===== src/rtl/text_pixel_renderer_pkg.sv =====
// rtl/text_pixel_renderer_pkg.sv - shared widths, colour constants and helpers for the text renderer
package text_pixel_renderer_pkg;

  localparam int RGB_W   = 12;
  localparam int COORD_W = 10;
  localparam int ROW_W   = 4;
  localparam int COL_W   = 6;

  typedef logic [RGB_W-1:0]   rgb_t;
  typedef logic [COORD_W-1:0] coord_t;

  localparam rgb_t COLOR_BLACK      = 12'h000;
  localparam rgb_t COLOR_WHITE      = 12'hFFF;
  localparam rgb_t BG_COLOR_DEFAULT = 12'h00F;

  // Inverse video is a plain bitwise complement of the texel colour.
  function automatic rgb_t invert_rgb(input rgb_t c);
    return c ^ COLOR_WHITE;
  endfunction

endpackage


===== src/rtl/text_blink_timer.sv =====
// rtl/text_blink_timer.sv - counts frame ticks and toggles the cursor blink phase
module text_blink_timer #(
  parameter int BLINK_FRAMES = 30
) (
  input  logic clk,
  input  logic reset,
  input  logic frame_tick,
  output logic phase
);

  localparam int CNT_W = (BLINK_FRAMES > 1) ? $clog2(BLINK_FRAMES) : 1;
  localparam logic [CNT_W-1:0] LAST = CNT_W'(BLINK_FRAMES - 1);

  logic [CNT_W-1:0] count;

  // Frame counter wraps at the half-period boundary and flips the phase; reset beats a coincident tick.
  always_ff @(posedge clk) begin
    if (reset) begin
      count <= '0;
      phase <= 1'b0;
    end else if (frame_tick) begin
      if (count == LAST) begin
        count <= '0;
        phase <= ~phase;
      end else begin
        count <= count + 1'b1;
      end
    end
  end

endmodule


===== src/rtl/text_pixel_renderer.sv =====
// rtl/text_pixel_renderer.sv - five-stage pixel pipe: coordinates -> text buffer -> glyph ROM -> RGB
module text_pixel_renderer
  import text_pixel_renderer_pkg::*;
#(
  parameter int   GLYPH_W_LOG2 = 4,
  parameter int   GLYPH_H_LOG2 = 5,
  parameter int   SCALE_LOG2   = 1,
  parameter int   COLS         = 20,
  parameter int   ROWS         = 7,
  parameter int   CODE_W       = 8,
  parameter rgb_t BG_COLOR     = BG_COLOR_DEFAULT,
  parameter int   BLINK_FRAMES = 30
) (
  input  logic                                   clk,
  input  logic                                   reset,
  input  logic                                   pix_valid,
  input  logic [COORD_W-1:0]                     x,
  input  logic [COORD_W-1:0]                     y,
  input  logic                                   frame_tick,
  input  logic                                   cursor_en,
  input  logic [ROW_W-1:0]                       cursor_row,
  input  logic [COL_W-1:0]                       cursor_col,
  output logic [ROW_W-1:0]                       char_row,
  output logic [COL_W-1:0]                       char_col,
  input  logic [CODE_W-1:0]                      char_code,
  output logic [CODE_W+GLYPH_W_LOG2+GLYPH_H_LOG2-1:0] glyph_addr,
  input  logic [RGB_W-1:0]                       glyph_pixel,
  output logic [RGB_W-1:0]                       rgb,
  output logic                                   rgb_valid
);

  // Texel and cell coordinates kept at full width so off-grid pixels never alias into real cells.
  coord_t tx, ty, cell_col, cell_row;
  logic   in_win_c, is_cur_c;

  always_comb begin
    tx       = x >> SCALE_LOG2;
    ty       = y >> SCALE_LOG2;
    cell_col = tx >> GLYPH_W_LOG2;
    cell_row = ty >> GLYPH_H_LOG2;
    in_win_c = (cell_col < COORD_W'(COLS)) && (cell_row < COORD_W'(ROWS));
    is_cur_c = cursor_en && (cell_row == COORD_W'(cursor_row))
                         && (cell_col == COORD_W'(cursor_col));
  end

  logic [GLYPH_W_LOG2-1:0] lx1, lx2;
  logic [GLYPH_H_LOG2-1:0] ly1, ly2;
  logic [CODE_W-1:0]       code2;
  rgb_t                    pix4;
  logic                    v1, v2, v3, v4;
  logic                    win1, win2, win3, win4;
  logic                    cur1, cur2, cur3, cur4;
  logic                    blink_phase;

  text_blink_timer #(
    .BLINK_FRAMES(BLINK_FRAMES)
  ) u_blink (
    .clk       (clk),
    .reset     (reset),
    .frame_tick(frame_tick),
    .phase     (blink_phase)
  );

  // S1: issue the text buffer read and latch the in-cell texel offsets and flags.
  always_ff @(posedge clk) begin
    if (reset) begin
      char_row <= '0;
      char_col <= '0;
      lx1      <= '0;
      ly1      <= '0;
      v1       <= 1'b0;
      win1     <= 1'b0;
      cur1     <= 1'b0;
    end else begin
      char_row <= cell_row[ROW_W-1:0];
      char_col <= cell_col[COL_W-1:0];
      lx1      <= tx[GLYPH_W_LOG2-1:0];
      ly1      <= ty[GLYPH_H_LOG2-1:0];
      v1       <= pix_valid;
      win1     <= in_win_c;
      cur1     <= is_cur_c;
    end
  end

  // S2: capture the character code alongside the delayed offsets and flags.
  always_ff @(posedge clk) begin
    if (reset) begin
      code2 <= '0;
      lx2   <= '0;
      ly2   <= '0;
      v2    <= 1'b0;
      win2  <= 1'b0;
      cur2  <= 1'b0;
    end else begin
      code2 <= char_code;
      lx2   <= lx1;
      ly2   <= ly1;
      v2    <= v1;
      win2  <= win1;
      cur2  <= cur1;
    end
  end

  // S3: glyph ROM address is a pure concatenation since glyph dimensions are powers of two.
  always_ff @(posedge clk) begin
    if (reset) begin
      glyph_addr <= '0;
      v3         <= 1'b0;
      win3       <= 1'b0;
      cur3       <= 1'b0;
    end else begin
      glyph_addr <= {code2, ly2, lx2};
      v3         <= v2;
      win3       <= win2;
      cur3       <= cur2;
    end
  end

  // S4: capture the texel colour returned by the glyph ROM.
  always_ff @(posedge clk) begin
    if (reset) begin
      pix4 <= COLOR_BLACK;
      v4   <= 1'b0;
      win4 <= 1'b0;
      cur4 <= 1'b0;
    end else begin
      pix4 <= glyph_pixel;
      v4   <= v3;
      win4 <= win3;
      cur4 <= cur3;
    end
  end

  // S5: blanking, window background and blinking inverse-video cursor.
  always_ff @(posedge clk) begin
    if (reset) begin
      rgb       <= COLOR_BLACK;
      rgb_valid <= 1'b0;
    end else begin
      rgb_valid <= v4;
      if (!v4) begin
        rgb <= COLOR_BLACK;
      end else if (!win4) begin
        rgb <= BG_COLOR;
      end else if (cur4 && !blink_phase) begin
        rgb <= invert_rgb(pix4);
      end else begin
        rgb <= pix4;
      end
    end
  end

endmodule


===== config.mk =====
export PLATFORM = asap7
export DESIGN_NAME = text_pixel_renderer
export DESIGN_NICKNAME = d
export VERILOG_FILES = /design/src/rtl/text_pixel_renderer_pkg.sv /design/src/rtl/text_blink_timer.sv /design/src/rtl/text_pixel_renderer.sv
export SDC_FILE = /design/constraint.sdc
export NUM_CORES = 1
export LEC_CHECK = 0
export CAP_MARGIN = 20
export CORE_MARGIN = 1
export CORE_UTILIZATION = 55
export CORNER = BC
export DETAILED_ROUTE_END_ITERATION = 12
export DONT_BUFFER_PORTS = 1
export PLACE_DENSITY = 0.82
export SYNTH_ARGS = -nofsm -noshare
export SYNTH_HDL_FRONTEND = slang
export SYNTH_SLANG_ARGS = --single-unit
export TNS_END_PERCENT = 10

===== constraint.sdc =====
# times in ps, capacitances in fF
create_clock -name clk -period 185 [get_ports clk]
set_input_delay 9.25 -clock clk [delete_from_list [all_inputs] [get_ports clk]]
set_output_delay 9.25 -clock clk [all_outputs]
set_load 10 [all_outputs]

===== asap7_excerpts/config.mk =====
# Some lines of asap7/config.mk
# The design's config.mk overrides what is set with ?=.
export DONT_USE_CELLS          = *x1p*_ASAP7* *xp*_ASAP7*
export DONT_USE_CELLS          += SDF* ICG*
export IO_PLACER_H             ?= M4
export IO_PLACER_V             ?= M5
export MIN_ROUTING_LAYER       ?= M2
export MIN_CLK_ROUTING_LAYER   ?= M4
export MAX_ROUTING_LAYER       ?= M7

===== asap7_excerpts/tech.lef =====
# Some lines of asap7/lef/asap7_tech_1x_201209.lef
LAYER M2
  TYPE ROUTING ;
  DIRECTION HORIZONTAL ;
  WIDTH 0.018 ;
  PITCH 0.045 0.036 ;
END M2
LAYER M3
  TYPE ROUTING ;
  DIRECTION VERTICAL ;
  PITCH 0.036 ;
  WIDTH 0.018 ;
END M3
LAYER M4
  TYPE ROUTING ;
  DIRECTION HORIZONTAL ;
  PITCH 0.048 ;
  WIDTH 0.024 ;
END M4
LAYER M5
  TYPE ROUTING ;
  DIRECTION VERTICAL ;
  PITCH 0.048 ;
  WIDTH 0.024 ;
END M5
LAYER M6
  TYPE ROUTING ;
  DIRECTION HORIZONTAL ;
  PITCH 0.064 ;
  WIDTH 0.032 ;
END M6
LAYER M7
  TYPE ROUTING ;
  DIRECTION VERTICAL ;
  PITCH 0.064 ;
  WIDTH 0.032 ;
  TYPE ROUTING ;
  DIRECTION VERTICAL ;
END M7
# Some lines of asap7/lef/asap7sc7p5t_28_R_1x_220121a.lef
SITE asap7sc7p5t
  CLASS CORE ;
  SIZE 0.054 BY 0.270 ;
END asap7sc7p5t

===== asap7_excerpts/setRC.tcl =====
# Some lines of asap7/setRC.tcl
# kohm/um and fF/um, for estimates until the routed wires are extracted.
set_layer_rc -layer M2 -resistance 4.62311E-02 -capacitance 1.84542E-01
set_layer_rc -layer M3 -resistance 3.63251E-02 -capacitance 1.53955E-01
set_layer_rc -layer M4 -resistance 2.03083E-02 -capacitance 1.89434E-01
set_layer_rc -layer M5 -resistance 1.93005E-02 -capacitance 1.71593E-01
set_layer_rc -layer M6 -resistance 1.18619E-02 -capacitance 1.76146E-01
set_layer_rc -layer M7 -resistance 1.25311E-02 -capacitance 1.47030E-01
set_wire_rc -signal -resistance 3.23151E-02 -capacitance 1.73323E-01
set_wire_rc -clock -resistance 5.13971E-02 -capacitance 1.44549E-01

===== asap7_excerpts/cells.lib =====
/* Parts of the Liberty data used for synthesis and timing (excerpt, values as in the source).
   Cells: for some kinds of gate, the type with the most total area after synthesis. It also covers
   part of the worst setup path after layout. Some of that path's arcs have their delay table, in
   full. The other tables are samples, cut to their first index points. All files have the units and
   conditions of the first. Other cells, attributes and tables are omitted. */
/* asap7/lib/NLDM/asap7sc7p5t_INVBUF_RVT_FF_nldm_220122.lib.gz */
library (asap7sc7p5t_INVBUF_RVT_FF_nldm_211120) {
  delay_model : table_lookup;
  capacitive_load_unit (1,ff);
  leakage_power_unit : "1pW";
  time_unit : "1ps";
  voltage_unit : "1V";
  nom_temperature : 0;
  nom_voltage : 0.77;
  operating_conditions (PVT_0P77V_0C) {
    process : 1;
    temperature : 0;
    voltage : 0.77;
  }
  lu_table_template (delay_template_7x7_x1) {
    variable_1 : input_net_transition;
    variable_2 : total_output_net_capacitance;
  }
  cell (BUFx2_ASAP7_75t_R) {
    area : 0.0729;
    pin (Y) {
      direction : output;
      function : "A";
      max_capacitance : 92.16;
      timing () {
        related_pin : "A";
        timing_sense : positive_unate;
        timing_type : combinational;
        cell_rise (delay_template_7x7_x1) {
          index_1 ("5, 10, 20, 40, 80, 160, 320");
          index_2 ("1.44, 2.88, 5.76, 11.52, 23.04, 46.08, 92.16");
          values ( \
            "12.833, 15.1458, 19.2469, 27.0069, 42.2618, 72.6543, 133.354", \
            "14.375, 16.6819, 20.7855, 28.5441, 43.7948, 74.1835, 134.892", \
            "17.1077, 19.4002, 23.4934, 31.2509, 46.5124, 76.8973, 137.61", \
            "20.8177, 23.184, 27.2907, 35.1222, 50.3904, 80.7705, 141.482", \
            "25.6039, 28.1015, 32.3042, 40.0777, 55.4388, 85.8452, 146.558", \
            "31.6728, 34.398, 38.8072, 46.5747, 61.8341, 92.0182, 152.527", \
            "38.4882, 41.6179, 46.4592, 54.3858, 69.8277, 100.137, 160.306" \
          );
        }
      }
    }
    pin (A) {
      direction : input;
      capacitance : 0.577042;
    }
  }
  cell (INVx1_ASAP7_75t_R) {
    area : 0.04374;
    leakage_power () {
      value : 32.6162;
    }
    pin (Y) {
      direction : output;
      function : "!A";
      max_capacitance : 46.08;
      timing () {
        related_pin : "A";
        timing_sense : negative_unate;
        timing_type : combinational;
        cell_rise (delay_template_7x7_x1) {
          index_1 ("5, 10, 20, 40, 80, 160, 320");
          index_2 ("0.72, 1.44, 2.88, 5.76, 11.52, 23.04, 46.08");
          values ( \
            "5.14806, 7.10554, 10.9386, 18.4988, 33.611, 63.8098, 124.057", \
            "6.61307, 8.77241, 12.5882, 20.1878, 35.2695, 65.3812, 125.717", \
            "8.68634, 11.5546, 16.0743, 23.6779, 38.7117, 68.7532, 129.057", \
            "11.5826, 15.3862, 21.4407, 30.6086, 45.8807, 76.0423, 136.01", \
            "15.5679, 20.7902, 28.861, 41.2033, 59.6935, 89.9615, 149.886", \
            "21.3729, 28.3053, 39.0587, 55.8996, 80.5968, 117.616, 178.899", \
            "30.1036, 39.2435, 53.6985, 75.924, 109.691, 159.007, 233.942" \
          );
        }
      }
    }
    pin (A) {
      direction : input;
      capacitance : 0.683716;
    }
  }
}
/* asap7/lib/NLDM/asap7sc7p5t_SIMPLE_RVT_FF_nldm_211120.lib.gz */
library (asap7sc7p5t_SIMPLE_RVT_FF_nldm_250407) {
  lu_table_template (delay_template_7x7) {
    variable_1 : input_net_transition;
    variable_2 : total_output_net_capacitance;
  }
  power_lut_template (power_template_7x7) {
    variable_1 : input_transition_time;
    variable_2 : total_output_net_capacitance;
  }
  cell (AND2x2_ASAP7_75t_R) {
    area : 0.08748;
    cell_leakage_power : 91.3895;
    leakage_power () {
      value : 91.3895;
    }
    pin (Y) {
      direction : output;
      function : "(A * B)";
      max_capacitance : 92.16;
      timing () {
        related_pin : "A";
        timing_sense : positive_unate;
        timing_type : combinational;
        cell_rise (delay_template_7x7) {
          index_1 ("5, 10, 20, 40, 80, 160, 320");
          index_2 ("1.44, 2.88, 5.76, 11.52, 23.04, 46.08, 92.16");
          values ( \
            "14.6598, 17.17, 21.5001, 29.4075, 44.7369, 75.1888, 135.979", \
            "15.6383, 18.1461, 22.4705, 30.3905, 45.7243, 76.1816, 136.974", \
            "17.3846, 19.9057, 24.2429, 32.1739, 47.51, 77.9639, 138.773", \
            "19.8962, 22.4671, 26.8813, 34.9042, 50.2666, 80.7151, 141.524", \
            "23.2849, 25.939, 30.4172, 38.4643, 53.8928, 84.4278, 145.21", \
            "27.1954, 30.0272, 34.6335, 42.7842, 58.2199, 88.7112, 149.591", \
            "30.6448, 33.8535, 38.8418, 47.1981, 62.8445, 93.355, 154.276" \
          );
        }
      }
      internal_power () {
        related_pin : "B";
        rise_power (power_template_7x7) {
          index_1 ("5, 10");
          index_2 ("1.44, 2.88");
          values ( \
            "0.577474, 0.596758", \
            "0.568742, 0.585598" \
          );
        }
      }
    }
    pin (A) {
      direction : input;
      capacitance : 0.565527;
    }
    pin (B) {
      direction : input;
      capacitance : 0.577011;
    }
  }
  cell (NOR2x1_ASAP7_75t_R) {
    area : 0.08748;
    cell_leakage_power : 45.8729;
    leakage_power () {
      value : 45.8729;
    }
    pin (Y) {
      direction : output;
      function : "(!A * !B)";
      max_capacitance : 46.08;
    }
    pin (A) {
      direction : input;
      capacitance : 1.08944;
    }
    pin (B) {
      direction : input;
      capacitance : 1.10419;
    }
  }
  cell (XNOR2x2_ASAP7_75t_R) {
    area : 0.16038;
    cell_leakage_power : 154.365;
    leakage_power () {
      value : 154.365;
    }
    pin (Y) {
      direction : output;
      function : "(A * B) + (!A * !B)";
      max_capacitance : 92.16;
    }
    pin (A) {
      direction : input;
      capacitance : 1.08224;
    }
    pin (B) {
      direction : input;
      capacitance : 1.01434;
    }
  }
}
/* asap7/lib/NLDM/asap7sc7p5t_SEQ_RVT_FF_nldm_220123.lib */
library (asap7sc7p5t_SEQ_RVT_FF_nldm_220123) {
  power_lut_template (passive_power_template_7x1) {
    variable_1 : input_transition_time;
  }
  cell (DFFHQNx1_ASAP7_75t_R) {
    area : 0.2916;
    leakage_power () {
      value : 150.698;
    }
    pin (QN) {
      direction : output;
      function : "IQN";
      max_capacitance : 46.08;
    }
    pin (CLK) {
      direction : input;
      capacitance : 0.52201;
      internal_power () {
        when : "(!D * !QN)";
        fall_power (passive_power_template_7x1) {
          index_1 ("5, 10");
          values ( \
            "0.729938, 0.724046" \
          );
        }
      }
    }
    pin (D) {
      direction : input;
      capacitance : 0.62135;
    }
    ff (IQN,IQNN) {
      clocked_on : "CLK";
      next_state : "!D";
    }
  }
}

# Cells and area after synthesis, for the excerpt's cell types
# synth_cell_usage
lib_cell,count,area_um2
DFFHQNx1,95,27.702
AND2x2,52,4.549
NOR2x1,38,3.324
XNOR2x2,20,3.208
INVx1,47,2.056
BUFx2,8,0.583
other types (17),28,3.178
all cells,288,44.600

# Cell delays on the worst setup path of the routed design
# Extracted parasitics: loads include the wires, and delays are computed at the effective capacitance, not at the whole load.
# layout_path_start
path_type,input to register
port_arrival_ps,9.2
# layout_path_arcs
lib_cell,pins,edge_in_out,wire_delay_in_ps,in_slew_ps,fanout,load_cap_fF,cell_delay_ps,out_arrival_ps
BUFx2,A to Y,fall to fall,0.1,0.2,40,48.68,61.3,70.7
INVx1,A to Y,fall to rise,3.3,137.9,17,13.54,79.7,153.7
BUFx6f,A to Y,rise to rise,1.2,111.1,26,18.72,32.1,187.0
AND2x2,A to Y,rise to rise,4.1,29.0,1,0.91,17.6,208.6
BUFx2,A to Y,rise to rise,0.1,7.2,1,0.99,12.8,221.5
# layout_capture
arrival_ps,221.6
t_required_ps,227.2
slack_ps,5.6

==> results.yml <==
run_status:
  outcome: "complete, no violations"
cts:
  htree_num_levels: 3
  post-cts-setup-buffer-count: 0
  cts-resized-gates: 0
  cts-root-buf: "BUFx2_ASAP7_75t_R"
  max-clock-path-buffers: 2
  tritoncts_num_sinks: 95
  holdBufCountCts: 102
  clk_transition_reported_paths_ps: 40
  clk_latency_ps: 51
  tritoncts: "built"
  cts-buffers-inserted: 9
placement:
  hpwlAfterDp_um: 395
  place_congestion: 0.569
  numPortBuffers: 0
  dpl_worst_slack_ps: 40.9
logic_synthesis:
  synthDominantAreaCellType: "DFFHQNx1_ASAP7_75t_R"
  synthAdderAreaFrac_pct: 0
  synth-compound-area-share_pct: 2.71
  synth.lib_cells_used.distinct: 23
  synthSimpleGateAreaFrac_pct: 20.5
  yosys.area_share.xor_xnor_pct: 7.94
  netlist_area_um2: 44.6
  yosys-top-cells-area: "DFFHQNx1_ASAP7_75t_R (62%), AND2x2_ASAP7_75t_R (10%), NOR2x1_ASAP7_75t_R (7.5%)"
  netlist.area_leader.share_pct: 62.1
  yosysSeqAreaShare_pct: 62.1
  synthCells: 288
  post_synth.cell_area_avg_um2: 0.155
  yosys_register_bits: 95
  synth_comb_area_leader: "simple AND/OR/NAND/NOR gates"
  synth_nets: 343
  yosys_warnings: 1
floorplan:
  start_util_pct: 55.8
  die-area_um2: 121
  placement_rows: 33
  die_x_um: 11.0
  die-height_um: 11.0
  placeableCoreArea_um2: 79.9
  ios: 95
finish:
  area_delta_synth_final_pct: 37.3
  insertedDiodeCount: 0
  fin_nets: 528
  final_layout_size_suffix_gt1_share_pct: 59.0
power_and_ir_drop:
  leakagePower_nw: 36.7
  power.ir.vdd_worst_uv: 5960
  power_density_nw_per_um2: 24300
hold_path:
  hp-class: "in -> reg"
job:
  timing.max_cap.violations: 0
timing:
  timing.clock.skew_ps: 5.22
  hold_violations: 0
  period_minus_slack_ps: 179
  max-slew-margin-rel_pct: 47.9
  max_slew.worst_pin.slew_ps: 167
  final-max-slew-violation-count: 0
  post-route-period-util_pct: 97.0
  fmax_ghz: 5.57
  postLayoutSetupSlackWorst_ps: 5.57
  whs_ps: 1.82
  setup_violations: 0
routing:
  final_ant_viol_nets: 0
  route.detailed.vias_per_inst: 5.24
  m2Wirelength_um: 272
  routed-via-count: 2852
  drcViolationCount: 0
  wire_per_inst_um: 1.59
  drt-total-wl_um: 864
  first_iter_violations: 85
  first_pass_iters: 2
  routed-wl-m3_um: 461
  m4_wirelength_um: 78
critical_path:
  timing.critical_path.from_type: "input port"
  cp.arrival_ps: 222
  r2r_slack_ps: 33
  cp.required_ps: 227
  critPathCaptureType: "flop"
  setup.worst_path.class: "in -> reg"
  timing.critical_path.fanout_max: 40
global_route:
  first_pass_grt_wire_length_um: 1120
  grt_start_max_net_pins: 41
  grt_pass1_vias: 2561
  globalRoute.totalOverflow: 0
  groute.usage.overall_pct: 7.17
==> final timing paths <==
check	depth (start not counted)	endpoint	from
min reg2reg	1	v2	v1
min	5	pix4[11]	glyph_pixel[11]
max	5	lx1[0]	reset
max reg2reg	4	u_blink.count[4]	u_blink.count[0]
==> sequential cells by signal (all words and copies together) (netlist names), 4 cells and up <==
| signal | cells |
|---|---|
| glyph_addr | 17 |
| pix4 | 12 |
| rgb | 12 |
| code2 | 8 |
| char_col | 5 |
| ly1 | 5 |
| ly2 | 5 |
| u_blink.count | 5 |
| char_row | 4 |
| lx1 | 4 |
| lx2 | 4 |
==> per-layer routing <==
layer,vias up,share of wire (%),GRT usage [%]
M1,1208,-,-
M2,1421,31,13.0
M3,163,53,14.1
M4,60,9.0,3.64
M5,0,5.9,4.74
M6,0,0,0
M7,-,0,0
==> area by class of cell <==
cell class,count,area [µm²]
sequential,95,27.7
fill,305,18.6
multi-input combinational,133,13.9
timing repair buffer,184,13.5
inverter,49,2.17
tap,66,1.92
clock buffer,10,1.09
clock inverter,6,0.904
tie,1,0.0437
==> layout by cell type, fill, tap and decap left out, drive strengths merged, types with 2 or more instances in the layout <==
cell type  synthesis  layout
AND2              52      52
AND3               3       3
AND4               2       2
AND5               3       3
BUF               10     194
DFFHQN            95      95
INV               49      54
NOR2              38      38
OA21               5       5
OAI21              2       2
OR3                2       2
XNOR2             21      21
==> worst max-delay path, cell delays in order <==
cell	delay, ps
BUFx2_ASAP7_75t_R	61
INVx1_ASAP7_75t_R	80
BUFx6f_ASAP7_75t_R	32
AND2x2_ASAP7_75t_R	18
BUFx2_ASAP7_75t_R	13
==> cell usage after synthesis <==
| cell | n |
|---|---|
| XNOR2x1_ASAP7_75t_R | 1 |
| INVx1_ASAP7_75t_R | 47 |
| AND2x2_ASAP7_75t_R | 52 |
| AOI22x1_ASAP7_75t_R | 1 |
| AND3x1_ASAP7_75t_R | 3 |
| OR3x1_ASAP7_75t_R | 2 |
| XOR2x2_ASAP7_75t_R | 1 |
| OR4x1_ASAP7_75t_R | 1 |
| XNOR2x2_ASAP7_75t_R | 20 |
| INVx2_ASAP7_75t_R | 2 |
| OA21x2_ASAP7_75t_R | 5 |
| OA22x2_ASAP7_75t_R | 1 |
| TIELOx1_ASAP7_75t_R | 1 |
| AND5x2_ASAP7_75t_R | 1 |
| DFFHQNx1_ASAP7_75t_R | 95 |
| BUFx3_ASAP7_75t_R | 1 |
| OAI21x1_ASAP7_75t_R | 2 |
| AND4x1_ASAP7_75t_R | 2 |
| BUFx4f_ASAP7_75t_R | 1 |
| NOR2x1_ASAP7_75t_R | 38 |
| AND5x1_ASAP7_75t_R | 2 |
| AOI211x1_ASAP7_75t_R | 1 |
| BUFx2_ASAP7_75t_R | 8 |
==> power breakdown <==
part	internal (mW)	switching [mW]
Combinational	0.107	0.0906
Clock	0.175	0.307
Sequential	0.793	0.0131
==> stage by stage <==
step	instance area [µm²]	instances	power [mW]	setup TNS (ps)	util, %
after detailed placement	45.9	345	0.931	0	57.4
after global placement	45.9	345	0.930	0	57.4
after CTS	55.3	463	1.44	0	69.3
final	61.2	544	1.49	0	76.7
after floorplan	44.6	288	0.935	0	-
after global routing	61.2	544	1.52	-7.96	76.7
==> kinds of logic after synthesis <==
kind of cell              count (synthesis)
other                                     1
DFF                                      95
and+or+nand+nor                         101
AOI/OAI and AO/OA                        10
buffers and inverters                    59
xor gates and xnor gates                 22
Power figures use the tool's default switching activity.
